$ cat src/rtl/btn_debouncer.sv
// btn_debouncer -- per-channel push-button debouncer with press strobe.
//
// Each raw button level is brought into the clock domain by a two-flop
// synchronizer. A four-state FSM with a stability counter then accepts a
// level change only after DEBOUNCE_CYCLES consecutive agreeing samples.
//
// Ports (top):
//   i_clk    in   1      system clock, rising edge
//   i_reset  in   1      synchronous active-high reset
//   i_btn    in   N_BTN  raw asynchronous button levels, 1 = pressed
//   o_level  out  N_BTN  debounced level per channel
//   o_pulse  out  N_BTN  one-cycle strobe on the first debounced-pressed cycle
//
// Parameters: N_BTN (1..8), DEBOUNCE_CYCLES (>= 2).

module btn_debouncer_lane #(
    parameter int DEBOUNCE_CYCLES = 1000000
) (
    input  logic clk,
    input  logic rst,
    input  logic btn,
    output logic level,
    output logic pulse
);
    localparam int CW = $clog2(DEBOUNCE_CYCLES);
    localparam logic [CW-1:0] CNT_MAX = CW'(DEBOUNCE_CYCLES - 1);

    // Encoding puts the "debounced pressed" states in the upper half so the
    // level output is simply state[1].
    localparam logic [1:0] IDLE         = 2'd0;
    localparam logic [1:0] WAIT_PRESS   = 2'd1;
    localparam logic [1:0] PRESSED      = 2'd2;
    localparam logic [1:0] WAIT_RELEASE = 2'd3;

    logic [1:0]    sync_q;
    logic          s;
    logic [1:0]    state, state_nxt;
    logic [CW-1:0] cnt, cnt_nxt;

    assign s = sync_q[1];

    always_comb begin
        state_nxt = state;
        cnt_nxt   = cnt;
        case (state)
            IDLE: begin
                if (s) begin
                    state_nxt = WAIT_PRESS;
                    cnt_nxt   = '0;
                end
            end
            WAIT_PRESS: begin
                if (!s) begin
                    state_nxt = IDLE;
                    cnt_nxt   = '0;
                end else if (cnt == CNT_MAX) begin
                    state_nxt = PRESSED;
                    cnt_nxt   = '0;
                end else begin
                    cnt_nxt = cnt + CW'(1);
                end
            end
            PRESSED: begin
                if (!s) begin
                    state_nxt = WAIT_RELEASE;
                    cnt_nxt   = '0;
                end
            end
            WAIT_RELEASE: begin
                if (s) begin
                    state_nxt = PRESSED;
                    cnt_nxt   = '0;
                end else if (cnt == CNT_MAX) begin
                    state_nxt = IDLE;
                    cnt_nxt   = '0;
                end else begin
                    cnt_nxt = cnt + CW'(1);
                end
            end
            default: begin
                state_nxt = IDLE;
                cnt_nxt   = '0;
            end
        endcase
    end

    always_ff @(posedge clk) begin
        if (rst) begin
            sync_q <= '0;
            state  <= IDLE;
            cnt    <= '0;
            pulse  <= 1'b0;
        end else begin
            sync_q <= {sync_q[0], btn};
            state  <= state_nxt;
            cnt    <= cnt_nxt;
            // Only the WAIT_PRESS -> PRESSED edge strobes; a bounce back
            // from WAIT_RELEASE into PRESSED must not re-fire.
            pulse  <= (state == WAIT_PRESS) && (state_nxt == PRESSED);
        end
    end

    assign level = state[1];
endmodule

module btn_debouncer #(
    parameter int N_BTN           = 3,
    parameter int DEBOUNCE_CYCLES = 1000000
) (
    input  logic             i_clk,
    input  logic             i_reset,
    input  logic [N_BTN-1:0] i_btn,
    output logic [N_BTN-1:0] o_level,
    output logic [N_BTN-1:0] o_pulse
);
    for (genvar k = 0; k < N_BTN; k++) begin : g_lane
        btn_debouncer_lane #(
            .DEBOUNCE_CYCLES(DEBOUNCE_CYCLES)
        ) u_lane (
            .clk  (i_clk),
            .rst  (i_reset),
            .btn  (i_btn[k]),
            .level(o_level[k]),
            .pulse(o_pulse[k])
        );
    end
endmodule

$ cat config.mk
export PLATFORM = ihp-sg13g2
export DESIGN_NAME = btn_debouncer
export DESIGN_NICKNAME = d
export VERILOG_FILES = /design/src/rtl/btn_debouncer.sv
export SDC_FILE = /design/constraint.sdc
export NUM_CORES = 1
export LEC_CHECK = 0
export ABC_AREA = 1
export ABC_CLOCK_PERIOD_IN_PS = 4110
export BUFFER_PORTS_ARGS = -buffer_cell sg13g2_buf_2
export CAP_MARGIN = 5
export CORE_ASPECT_RATIO = 1.5
export CORE_MARGIN = 20
export CORE_UTILIZATION = 65
export CTS_CLUSTER_DIAMETER = 200
export DETAILED_ROUTE_END_ITERATION = 8
export PLACE_DENSITY = 0.86
export SKIP_LAST_GASP = 1
export SLEW_MARGIN = 15
export SYNTH_ARGS = -nofsm -noshare
export SYNTH_HDL_FRONTEND = slang
export SYNTH_SLANG_ARGS = --single-unit
$ cat constraint.sdc
create_clock -name i_clk -period 4.11 [get_ports i_clk]
set_input_delay 0.411 -clock i_clk [delete_from_list [all_inputs] [get_ports i_clk]]
set_output_delay 0.411 -clock i_clk [all_outputs]
set_load 0.05 [all_outputs]
* After elaboration in Yosys (flattened, before gate mapping)
Index checks and enable logic that the tools add are counted.
Cells by class: $add $sub $neg 3, equal/unequal tests 21, muxes and demuxes 39, reduce and logical (&&, ||, !) cells 9
Operators by type and width (count):
- $mux 20 | 15
- $pmux 20 s4 | 3
- $add 20x1->20 const B | 3
- $eq 20x20->1 const B | 3
- $mux 2 | 18
- $pmux 2 s4 | 3
- $eq 2x2->1 const B | 9
- $eq 2x1->1 const B | 3
- $logic_not 2->1 | 3
- $ne 2x1->1 const B | 3
- $ne 2x2->1 const B | 3
- $reduce_and 2->1 | 3
- $logic_and 1x1->1 | 3
Word-level totals: flip-flop bits (word level) 75, input bits 5, output and inout port bits 6, logic and storage cells 84

* Depth between registers and ports, before layout
Gate-level depths: netlist of the first run.
depth in word-level cells 6, mapped depth 17, gate-level depth less buffers 17

* Hierarchy
A second synthesis of the first run with hierarchy kept.
Unflattened totals: cell total of the unflattened synthesis 441, area total of the unflattened synthesis 6869.1 um^2
Modules (own cells, without submodules):
- btn_debouncer_lane | instances 3, cells each 147, area an instance 2289.7 um^2, sequential area each 1224.7 um^2

* Worst setup path before layout of the first run
No wires, ideal clock.
path kind register to register, start point reg g_lane[2].u_lane.cnt[0], end point reg g_lane[2].u_lane.cnt[19], library setup time 119 ps, data arrival time 1525 ps, slack 2466 ps, cell stages (with the launch flop) 18, cells stage by stage dfrbpq_1 > nand2_2 > nor2b_2 > nand2_2 > nor2_2 > nand2_2 > nor2_2 > nand2_2 > nor3_2 > nand2_2 > nor2_2 > nand2_2 > nor3_2 > nand3_1 > nor2_2 > nand3_1 > nand2_1 > nor2_1
Between the ends: longest elaborated chain between the ends 4, elaborated cells between the ends (all ways) 6, those cells by class add/sub: 1; eq/ne: 1; mux: 4
RTL lines:
- start, declared | line 38 | logic [CW-1:0] cnt, cnt_nxt;
- start signal, assigned | line 96 | cnt <= cnt_nxt;
- $add 20x1->20 or $eq 20x20->1 (tied branches)
- $mux 20 (*) | line 56, 73
- $mux 20, on equally long branches | line 70, 53
- $pmux 20 s4 (*) | line 45 | case (state)
Every way passes the cells marked *; elsewhere a longest branch is shown, timed or not. A chain may end at the register's enable or synchronous reset.

* Worst setup path in the final report of the first run
start point reg g_lane[0].u_lane.cnt[0], end point reg g_lane[0].u_lane.cnt[19]
Between the ends: longest elaborated chain between the ends 4, elaborated cells between the ends (all ways) 6, those cells by class add/sub: 1; eq/ne: 1; mux: 4
RTL lines (line):
- start, declared | 38
- start signal, assigned | 96
- $add 20x1->20 or $eq 20x20->1 (tied branches)
- $mux 20 (*) | 56, 73
- $mux 20, on equally long branches | 70, 53
- $pmux 20 s4 (*) | 45
Marks and branches as above.

==> results.md, run 1 <==
- Status: finished with violations
- Failing checks: max-fanout violations
- Setup TNS: 0 ns
- Post-synth top area cell: dfrbpq_1
- Final std cells w/o fill: 596
- Flops & latches, synth: 75
- Worst-path fanout max: 4
- Area Growth Syn to Fin: 14.1%
- Final Cycle Share: 47.5%
- Unrepaired setup endpoints after global routing: false
- Initial antenna violation count: 0
- Worst hold margin: 0.228 ns
- Ratio of cells with drive above 1 in the final layout: under 10%
- YS warnings: 1
- Vias: roughly 3,400
- Num ports: 11
- Vias in the first global route: 3,255
- Root Driver: buf_4
- Crit Path Class: reg2reg
- Overall global routing resource usage: 7.82%
- Full die area: 21,300 um^2
- Max-cap violations: 0
- Final Worst Setup Slack: 2.16 ns
- # setup viols final: 0
- Clk network pwr share: 32.2%
- Clock sink count: 75
- Psw: between 0.2 and 0.25 mW
- Reg power frac: 65.6%
- Fmax: 513 MHz
- Worst-skew pair later-pin latency: 0.33 ns
- Routed WL: 11,200 um
- Maximum VDD drop: 1.98 mV
- Clk_skew: 0.00349 ns
- GPL Wtd Cong: 0.461
- Antenna-violating nets left: 0
- CP Capture Type: register
- Leakage: approximately 190 nW
- Antenna diodes: 0
- Netlist Area Pre-Place: just over 7000 um^2
- CTS HTree Levels: 4
- Core Region: 10,700 um^2
- Well Taps: 0
- Maximum clock path buffer count: 2
- Post-CTS setup buffer count: 0
- Final hold violations: 0
- Initial Utilization: between 60% and 70%
- Resize count post-CTS: 0
- Post-synthesis sequential area ratio: 51.1%
- Wire length per cell: 18.7 um
- Most frequent cells in the layout: 83 x inv_1, 81 x nand2_1, 75 x dfrbpq_1, 75 x tiehi, 43 x a21oi_1
- Main area contributors after synthesis: dfrbpq_1 51%, nand2_1 8.2%, inv_1 5.9%, a21oi_1 5.4%, nor2_1 4.0%
- Internal power: between 1 and 1.5 mW
- Hold crit path type: in2reg
- Fin nets: 598
- Type of origin of the critical path: register
- Die X: 126 um
- Final min period: slightly below 2 ns
- DR vias/cell: around 5.7
- TritonRoute pass-1 iters: 4
- CTS Hold Bufs: 0
- First-pass GRT wire length: 19,100 um
- Layout fillers: 469
- Max Transition Viols Final: 0
- HPWL Detailed: 8620 um
- Clk pin slew, worst setup/hold paths: 0.03 ns
- Yosys cell types: 27
- CTS buffer count: 17
- CP arrival: approximately 2.2 ns
- Max-fanout violation count: 1
- Net Sw Frac: 14.4%
- IO Port Bufs: 10
- Pwr dens: 184 nW/um^2
- GR Overflow Total: 0
- CTS tree: built
- Commonest non-fill, non-tap cell in the layout: inv_1
- Cell Area, Placed: 7790 um^2
- Share of the synthesized area in the top cell type: 51.1%
- Mean Syn Cell Area: 14.6 um^2
- Worst Tran Pin Value: 0.330 ns
- # rows: 33
- Fin area: 8210 um^2
- Residual DRC: 0
- Synth Instances: about 490
- Worst EP required: 4.33 ns
- Setup WS pre-CTS: around 2.2 ns
- Iter 0 DRT Violations: approximately 250
- Largest net degree at the start of global routing: 17
- Placed insts: approximately 570
- Gate power share: 2.2%
- Normalized max-slew margin: 86.9%
- Die Y-Extent: 169 um
## routing by layer
metal   vias up  global-route usage [%]  routed length (um)
Metal5        -                       0                   0
Metal4        0                   0.441                 642
Metal3      111                    8.95                3710
Metal2     1459                    23.8                6810
Metal1     1823                       -                   -
## flip-flops by register name, indices dropped and copies added (netlist names)
name / count
g_lane.u_lane.cnt: 60
g_lane.u_lane.state: 6
g_lane.u_lane.pulse: 3
g_lane.u_lane.sync_q: 6
## worst paths after layout
check | startpoint | end | slack, ns | cells after the start
hold / removal | i_btn[2] | g_lane[2].u_lane.sync_q[0] | 0.23 | 2
hold reg to reg | g_lane[0].u_lane.sync_q[0] | g_lane[0].u_lane.sync_q[1] | 0.26 | 1
setup reg to reg | g_lane[0].u_lane.cnt[0] | g_lane[0].u_lane.cnt[19] | 2.16 | 11
setup / recovery | g_lane[0].u_lane.cnt[0] | g_lane[0].u_lane.cnt[19] | 2.16 | 11
## synthesized netlist by cell type, drive strengths merged
master	count
a21o	2
a21oi	43
a221oi	16
a22oi	10
and2	3
buf	22
dfrbpq	75
inv	79
nand2	89
nand2b	9
nand3	25
nand3b	1
nand4	13
nor2	44
nor2b	7
nor3	20
nor4	7
o21ai	20
tiehi	1
xnor2	4
xor2	2
## stage by stage
step	util, %	total power [mW]
6_report	77.1	1.51
5_1_grt	77.1	1.55
4_1_cts	77.1	1.52
3_5_place_dp	73.1	1.03
3_3_place_gp	73.1	1.03
2_1_floorplan	-	1.03
## critical path, cell delays in order, from the launching register on
cell and delay (ns):
dfrbpq_1 0.22, nand2_2 0.09, nor3_1 0.15, nand4_1 0.24, nor3_2 0.16, nand4_1 0.24, nor3_2 0.16, nand4_1 0.18
nor3_1 0.18, nand3_1 0.12, nand2b_1 0.07, nor2_1 0.03
## cells by family (layout without fill, tap and decap cells)
logic type | after synthesis | after routing | synth area share (%)
buffers and inverters | 101 | 131 | 8.42
xor gates and xnor gates | 6 | 6 | 1.21
other | 1 | 75 | 0.101
DFF | 75 | 75 | 51.1
and+or+nand+nor | 218 | 218 | 26.2
AOI/OAI and AO/OA | 91 | 91 | 13.0
## layout make-up
| class | count | area (um^2) | area share (%) |
|---|---|---|---|
| Clock buffer | 17 | 392 | 4.77 |
| Clock inverter | 5 | 27.2 | 0.331 |
| Inverter | 79 | 432 | 5.26 |
| Multi-Input combinational cell | 315 | 2910 | 35.4 |
| Sequential cell | 75 | 3670 | 44.7 |
| Tie cell | 75 | 544 | 6.63 |
| Timing Repair Buffer | 30 | 236 | 2.87 |
## power groups by stage
stage / clock, mW / sequential, mW / combinational [mW]
3_3_place_gp: 0 / 1.00 / 0.0317
2_1_floorplan: 0 / 1.00 / 0.0235
5_1_grt: 0.524 / 0.991 / 0.0384
3_5_place_dp: 0 / 1.00 / 0.0323
6_report: 0.487 / 0.992 / 0.0337
4_1_cts: 0.496 / 0.992 / 0.0324
(Power assumes the default switching activity.)
==> run 2, diff against run 1 <==
Settings changed: ABC_AREA 1 to 0, ABC_CLOCK_PERIOD_IN_PS 4110 to 1600, CORE_UTILIZATION 65 to 56, PLACE_DENSITY 0.86 to 0.78.
Clock period 4.11 ns to 1.6 ns, I/O delays scaled along.
==> results.md, run 2 <==
- CP Capture Type: register
- Final hold violations: 0 (unchanged)
- CP cell instances: nand4_1 -> nor4_2 -> buf_1 -> nand4_1 -> nand4_1 -> nand3_1
- IO Port Bufs: 10 (unchanged)
- Full die area: 26,200 um^2 (+23%)
- Uppermost layer routed: Metal4
- Leakage: 333 nW (+78%)
- Routed WL: 13,600 um (+22%)
- Well Taps: 0 (unchanged)
- Most common cell on crit path: nand4_1
- Flops & latches, synth: 75 (unchanged)
- Vias in the first global route: 3,868 (+19%)
- Status: finished with violations
- Cell Area, Placed: 8660 um^2 (+11%)
- Pwr dens: 508 nW/um^2 (+180%)
- Resize count post-CTS: 0 (unchanged)
- Largest net degree at the start of global routing: 17 (unchanged)
- Antenna diodes: 0 (unchanged)
- Tot Pwr: 4.82 mW (+220%)
- Post-synthesis sequential area ratio: 44.7% (-6.4 points)
- Fin nets: 667 (+12%)
- Normalized max-slew margin: 85.1% (-1.8 points)
- Max-cap violations: 0 (unchanged)
- Root Driver: buf_8
- Unrepaired setup endpoints after global routing: false
- Biggest register: g_lane.u_lane.cnt
- Area Growth Syn to Fin: 15.2%
- Max reg flops: 60 (unchanged)
- GR Overflow Total: 0 (unchanged)
- Num ports: 11 (unchanged)
- Clock sink count: 75 (unchanged)
- Post-synth top area cell: dfrbpq_1
- TritonRoute pass-1 iters: 4 (unchanged)
- Main synth FF type: dfrbpq_1
- CTS HTree Levels: 4 (unchanged)
- Clk_skew: 0.00702 ns (+0.00354 ns)
- Netlist Area Pre-Place: 8220 um^2 (+14%)
- Setup TNS: 0 ns (unchanged)
- Iter 0 DRT Violations: 286 (+15%)
- Fin area: 9470 um^2 (+15%)
- YS warnings: 1 (unchanged)
- Initial antenna violation count: 0 (unchanged)
- Worst Tran Pin Value: 0.375 ns (+0.0453 ns)
- Overall global routing resource usage: 7.42% (-0.40 points)
- DR WL Metal4: 794 um (+24%)
- Placed insts: 641 (+12%)
- Mean Syn Cell Area: 14.6 um^2 (-0.49%)
- Worst hold margin: 0.0366 ns (-0.192 ns)
- Synth Instances: 565 (+15%)
- Initial Utilization: 58.2% (-9.3 points)
- Final min period: 1.44 ns (-0.506 ns)
- Share of the synthesized area in the top cell type: 44.7% (-6.4 points)
- First-pass GRT wire length: 22,900 um (+20%)
- Hold crit path type: in2reg
- Biggest regs: g_lane.u_lane.cnt (60), g_lane.u_lane.state (6), g_lane.u_lane.sync_q (6)
- Post-synth top cells: 75 x dfrbpq_1, 56 x a21oi_1, 54 x nor2_1
- CP max-delay cell: nor4_2
- Most frequent cell after synthesis: dfrbpq_1
- Hold path cells: 2 (unchanged)
- GPL Wtd Cong: 0.474 (+2.8%)
- Worst Reg2Reg Path Length in Cells: 6 (-5)
- DR vias/cell: 6.31 (+11%)
- Antenna-violating nets left: 0 (unchanged)
- Clk pin slew, worst setup/hold paths: 0.03 ns (about the same)
- CTS buffer count: 17 (unchanged)
- Failing checks: max-fanout violations
- Crit Path Class: reg2reg
- Final Cycle Share: 90.3% (+43 points)
- Main area contributors after synthesis: dfrbpq_1 45%, nand4_1 6.8%, a21oi_1 6.2%, nand3_1 5.2%, nor2_1 4.8%
- Max-fanout violation count: 1 (unchanged)
- Die X: 139 um (+10%)
- Worst-skew pair later-pin latency: 0.29 ns (-0.04 ns)
- Worst-path fanout max: 7 (+3)
- CP arrival: 1.61 ns (-0.56 ns)
- Yosys cell types: 31 (+15%)
- Fmax: 692 MHz (+35%)
- Wire length per cell: 20.4 um (+9.1%)
- # rows: 38 (+15%)
- Final std cells w/o fill: 665 (+12%)
- Core Region: 14,100 um^2 (+33%)
- Worst EP required: 1.76 ns (-2.57 ns)
- Max Transition Viols Final: 0 (unchanged)
- Vias: 4,194 (+24%)
- Die Y-Extent: 188 um (+12%)
- Maximum clock path buffer count: 2 (unchanged)
- Largest stage delay, worst path: 0.34 ns (+0.10 ns)
- Metal3 wire len: 4930 um (+33%)
- Most frequent cells in the layout: 75 x dfrbpq_1, 75 x tiehi, 56 x a21oi_1
- Type of origin of the critical path: register
- # setup viols final: 0 (unchanged)
- Maximum VDD drop: 6.58 mV (+230%)
- CTS tree: built
- Ratio of cells with drive above 1 in the final layout: 5.41% (-2.8 points)
- WL Metal2: 7860 um (+15%)
- Residual DRC: 0 (unchanged)
- HPWL Detailed: 10,100 um (+17%)
==> run 2: cell count changes after synthesis, sizes merged, moves of 10 or more <==
cell and change:
nor2 +10, nand3 +22, o21ai +16, a221oi -14, nand4 +38, nand2 -55, nor4 +11, a21oi +13
inv -42, and2 +10, buf +34
==> run 2: what timing repair did <==
action,4_1_cts,5_1_grt
hold endpoints to repair,2,0
hold buffers,2,0
setup buffers,0,0
==> run 2: cells by family after synthesis <==
| kind of cell | synth area share (%) |
|---|---|
| AND/OR/NAND/NOR | 32.3 |
| flip-flops | 44.7 |
| buffers and inverters | 9.18 |
| XOR/XNOR | 1.06 |
| AO/OA/AOI/OAI | 12.6 |
| other | 0.0883 |
==> run 2: metal layers <==
metal | up-vias | global-route usage [%]
Metal1 | 2173 | -
Metal2 | 1855 | 21.6
Metal3 | 166 | 9.57
Metal4 | 0 | 0
Metal5 | - | 0
==> run 2: path summary, 6_finish.rpt <==
kind	from	to	slack (ns)
max	g_lane[0].u_lane.cnt[7]	g_lane[0].u_lane.cnt[18]	0.16
min	i_btn[1]	g_lane[1].u_lane.sync_q[0]	0.04
max reg2reg	g_lane[0].u_lane.cnt[7]	g_lane[0].u_lane.cnt[18]	0.16
min reg2reg	g_lane[0].u_lane.sync_q[0]	g_lane[0].u_lane.sync_q[1]	0.26
==> run 2: layout make-up <==
type	instances	area [um^2]
fill	728	4660
sequential	75	3670
clock inverter	5	27.2
tie	75	544
timing repair buffer	60	492
inverter	37	201
multi-input combinational	396	3780
clock buffer	17	749
==> run 2: per-stage QoR <==
stage,utilization [%],setup slack [ns]
2_1_floorplan,-,0.358
3_3_place_gp,61.3,0.256
3_5_place_dp,61.3,0.212
4_1_cts,67.0,0.185
5_1_grt,67.0,0.0612
6_report,67.0,0.156
==> run 2: critical path: cells and delay by family (launching register included) <==
family | cells | cell delay [ns]
buf+inv | 1 | 0.18
flops | 1 | 0.25
simple gates | 5 | 0.89
==> run 2: where the power goes <==
part           total [mW]  internal (mW)  switching, mW
logic               0.116         0.0328         0.0828
clock network        2.12           1.50          0.617
registers            2.58           2.57         0.0119
total                4.82           4.10          0.712
==> run 3, diff against run 2 <==
Settings changed: CORE_UTILIZATION 56 to 55, PLACE_DENSITY 0.78 to 0.77, SYNTH_HIERARCHICAL set to 1.
==> results.md, run 3 <==
- Worst Tran Pin Value: 0.361 ns (-0.0139 ns)
- CP arrival: 1.64 ns (+0.03 ns)
- Overall global routing resource usage: 6.84% (-0.58 points)
- Most frequent cells in the layout: 75 x dfrbpq_1, 75 x tiehi, 69 x nor2_1
- Worst-skew pair later-pin latency: 0.34 ns (+0.05 ns)
- Initial Utilization: 57.2% (-0.98 points)
- # setup viols final: 0 (unchanged)
- Psw: 0.568 mW (-20%)
- Maximum clock path buffer count: 2 (unchanged)
- Iter 0 DRT Violations: 275 (-3.8%)
- Well Taps: 0 (unchanged)
- Post-synth top cells: 75 x dfrbpq_1, 69 x nor2_1, 27 x nand3_1, 27 x o21ai_1, 24 x a21oi_1
- Flops & latches, synth: 75 (unchanged)
- CP Capture Type: register
- Most frequent cell after synthesis: dfrbpq_1
- # rows: 36 (-5.3%)
- Antenna diodes: 0 (unchanged)
- Mean Syn Cell Area: 16.1 um^2 (+10%)
- DR vias/cell: 6.08 (-3.7%)
- Crit Path Class: reg2reg
- Fmax: 700 MHz (+1.1%)
- Mux cell area share after synthesis: 1.49% (+1.5 points)
- Fin nets: 562 (-16%)
- Worst EP required: 1.81 ns (+0.05 ns)
- Max-fanout violation count: 1 (unchanged)
- Largest net degree at the start of global routing: 17 (unchanged)
- Antenna-violating nets left: 0 (unchanged)
- Ratio of cells with drive above 1 in the final layout: 6.43% (+1.0 points)
- Area Growth Syn to Fin: 14.8%
- Clk network pwr share: 31.9% (-12 points)
- Main combinational cell family by area after synthesis: simple AND/OR/NAND/NOR gates
- Die X: 134 um (-3.6%)
- Clk_skew: 0.00454 ns (-0.00249 ns)
- Placed insts: 535 (-17%)
- Internal power: 3.35 mW (-18%)
- CTS buffer count: 17 (unchanged)
- HPWL Detailed: 8720 um (-14%)
- Status: finished with violations
- GPL Wtd Cong: 0.478 (+0.78%)
- Vias: 3,402 (-19%)
- Core Region: 12,700 um^2 (-9.9%)
- WL Metal2: 6590 um (-16%)
- Num ports: 11 (unchanged)
- TritonRoute pass-1 iters: 4 (unchanged)
- Max-cap violations: 0 (unchanged)
- Root Driver: buf_4
- DR WL Metal4: 713 um (-10%)
- Biggest register: g_lane.u_lane/cnt
- Metal3 wire len: 4090 um (-17%)
- Max reg flops: 60 (unchanged)
- Initial antenna violation count: 0 (unchanged)
- Die Y-Extent: 181 um (-4.0%)
- Final Cycle Share: 89.3% (-0.98 points)
- Unrepaired setup endpoints after global routing: false
- Layout fillers: 634 (-13%)
- Full die area: 24,200 um^2 (-7.4%)
- Worst-path fanout max: 7 (unchanged)
- Final hold violations: 0 (unchanged)
- Leakage: 310 nW (-7.1%)
- Final min period: 1.43 ns (-0.0157 ns)
- Post-synth top area cell: dfrbpq_1
- Type of origin of the critical path: register
- Routed WL: 11,400 um (-16%)
- Pwr dens: 469 nW/um^2 (-7.8%)
- Main synth FF type: dfrbpq_1
- Clock sink count: 75 (unchanged)
- Max Transition Viols Final: 0 (unchanged)
- Residual DRC: 0 (unchanged)
- Normalized max-slew margin: 85.6% (+0.56 points)
- Post-synthesis sequential area ratio: 50.5% (+5.8 points)
- Synth Instances: 453 (-20%)
- CTS HTree Levels: 4 (unchanged)
- Biggest regs: g_lane.u_lane/cnt (60), g_lane.u_lane/state (6), g_lane.u_lane/sync_q (6)
- Vias in the first global route: 3,239 (-16%)
- Main area contributors after synthesis: dfrbpq_1 50%, nor2_1 6.9%, xor2_1 3.6%, nand3_1 3.4%, o21ai_1 3.4%
- First-pass GRT wire length: 19,000 um (-17%)
- IO Port Bufs: 10 (unchanged)
- Reg power frac: 65.4% (+12 points)
- Simple-gate share of the synthesized area: 29.0% (-3.3 points)
- Hold crit path type: in2reg
- Xor/xnor cell area share of the yosys netlist: 4.78% (+3.7 points)
- CTS tree: built
- Resize count post-CTS: 0 (unchanged)
- GR Overflow Total: 0 (unchanged)
- Setup TNS: 0 ns (unchanged)
- Maximum VDD drop: 4.21 mV (-36%)
- Combined flip-flop and latch cell area: 3670 um^2 (unchanged)
- Gate power share: 2.7% (+0.3 points)
- Share of the synthesized area in the top cell type: 50.5% (+5.8 points)
- Yosys cell types: 27 (-13%)
- Failing checks: max-fanout violations
- Clk pin slew, worst setup/hold paths: 0.03 ns (about the same)
- Final std cells w/o fill: 560 (-16%)
- Net Sw Frac: 14.5% (-0.28 points)
- YS warnings: 6 (+5)
- Netlist Area Pre-Place: 7280 um^2 (-11%)
- Multi-input gate area: 3310 um^2 (-12%)
- Compound-Gate Fraction of Synth Area: 10.2% (-2.4 points)
- Wire length per cell: 20.4 um (-0.41%)
==> run 3: path summary, 6_finish.rpt <==
check / startpoint / cells after the start / slack, ns / endpoint
setup / recovery: g_lane[2].u_lane/cnt[7] / 5 / 0.17 / g_lane[2].u_lane/cnt[19]
hold / removal: i_reset / 3 / 0.08 / g_lane[0].u_lane/state[0]
setup reg to reg: g_lane[2].u_lane/cnt[7] / 5 / 0.17 / g_lane[2].u_lane/cnt[19]
hold reg to reg: g_lane[0].u_lane/sync_q[0] / 1 / 0.26 / g_lane[0].u_lane/sync_q[1]
==> run 3: routing by layer <==
layer   GRT usage (%)  vias to the layer above  part of all wire, %
Metal4          0.229                        0                  6.3
Metal3           8.83                      130                   36
Metal1              -                     1783                    -
Metal5              0                        -                    0
Metal2           19.6                     1489                   58
==> run 3: worst max-delay path: stages, from the launching register on <==
cell and delay (ns):
dfrbpq_1 0.25, nand4_1 0.27, nor4_2 0.29, nand3_1 0.24
or3_1 0.18, a21oi_1 0.07
==> run 3: cell type report <==
type,instances,share of cell area (%)
sequential,75,44.0
multi-input combinational,333,39.7
tie,75,6.51
clock buffer,17,4.69
timing repair buffer,34,3.49
inverter,21,1.37
clock inverter,5,0.326
==> run 3: power by group through the flow <==
stage               clock, mW  combinational, mW  sequential, mW
global route             1.35              0.120            2.56
detailed placement          0             0.0984            2.59
floorplan                   0             0.0761            2.59
CTS                      1.28              0.103            2.56
global placement            0             0.0963            2.59
finish                   1.25              0.106            2.56
==> run 3: kinds of logic after synthesis <==
| group | Yosys count |
|---|---|
| AND/OR/NAND/NOR | 228 |
| AO/OA/AOI/OAI | 75 |
| flip-flops | 75 |
| buffers and inverters | 42 |
| XOR/XNOR | 24 |
| multiplexers | 6 |
| other | 3 |
==> run 3: timing repair <==
| action | 4_1_cts | 5_1_grt |
|---|---|---|
| setup endpoints to repair | 0 | 0 |
| setup buffers | 0 | 0 |
| endpoints found under the hold margin | 3 | 0 |
| hold buffers | 3 | 0 |
==> run 3: through the flow <==
step	total power, mW	hold WS [ns]	util, %	instance area (um^2)	setup slack [ns]
global route	4.03	0.0748	65.6	8360	0.0116
CTS	3.94	0.0638	65.6	8360	0.173
detailed placement	2.69	0.255	62.0	7890	0.184
global placement	2.69	0.249	62.0	7890	0.267
floorplan	2.66	0.246	-	7810	0.316
finish	3.92	0.0803	65.6	8360	0.171
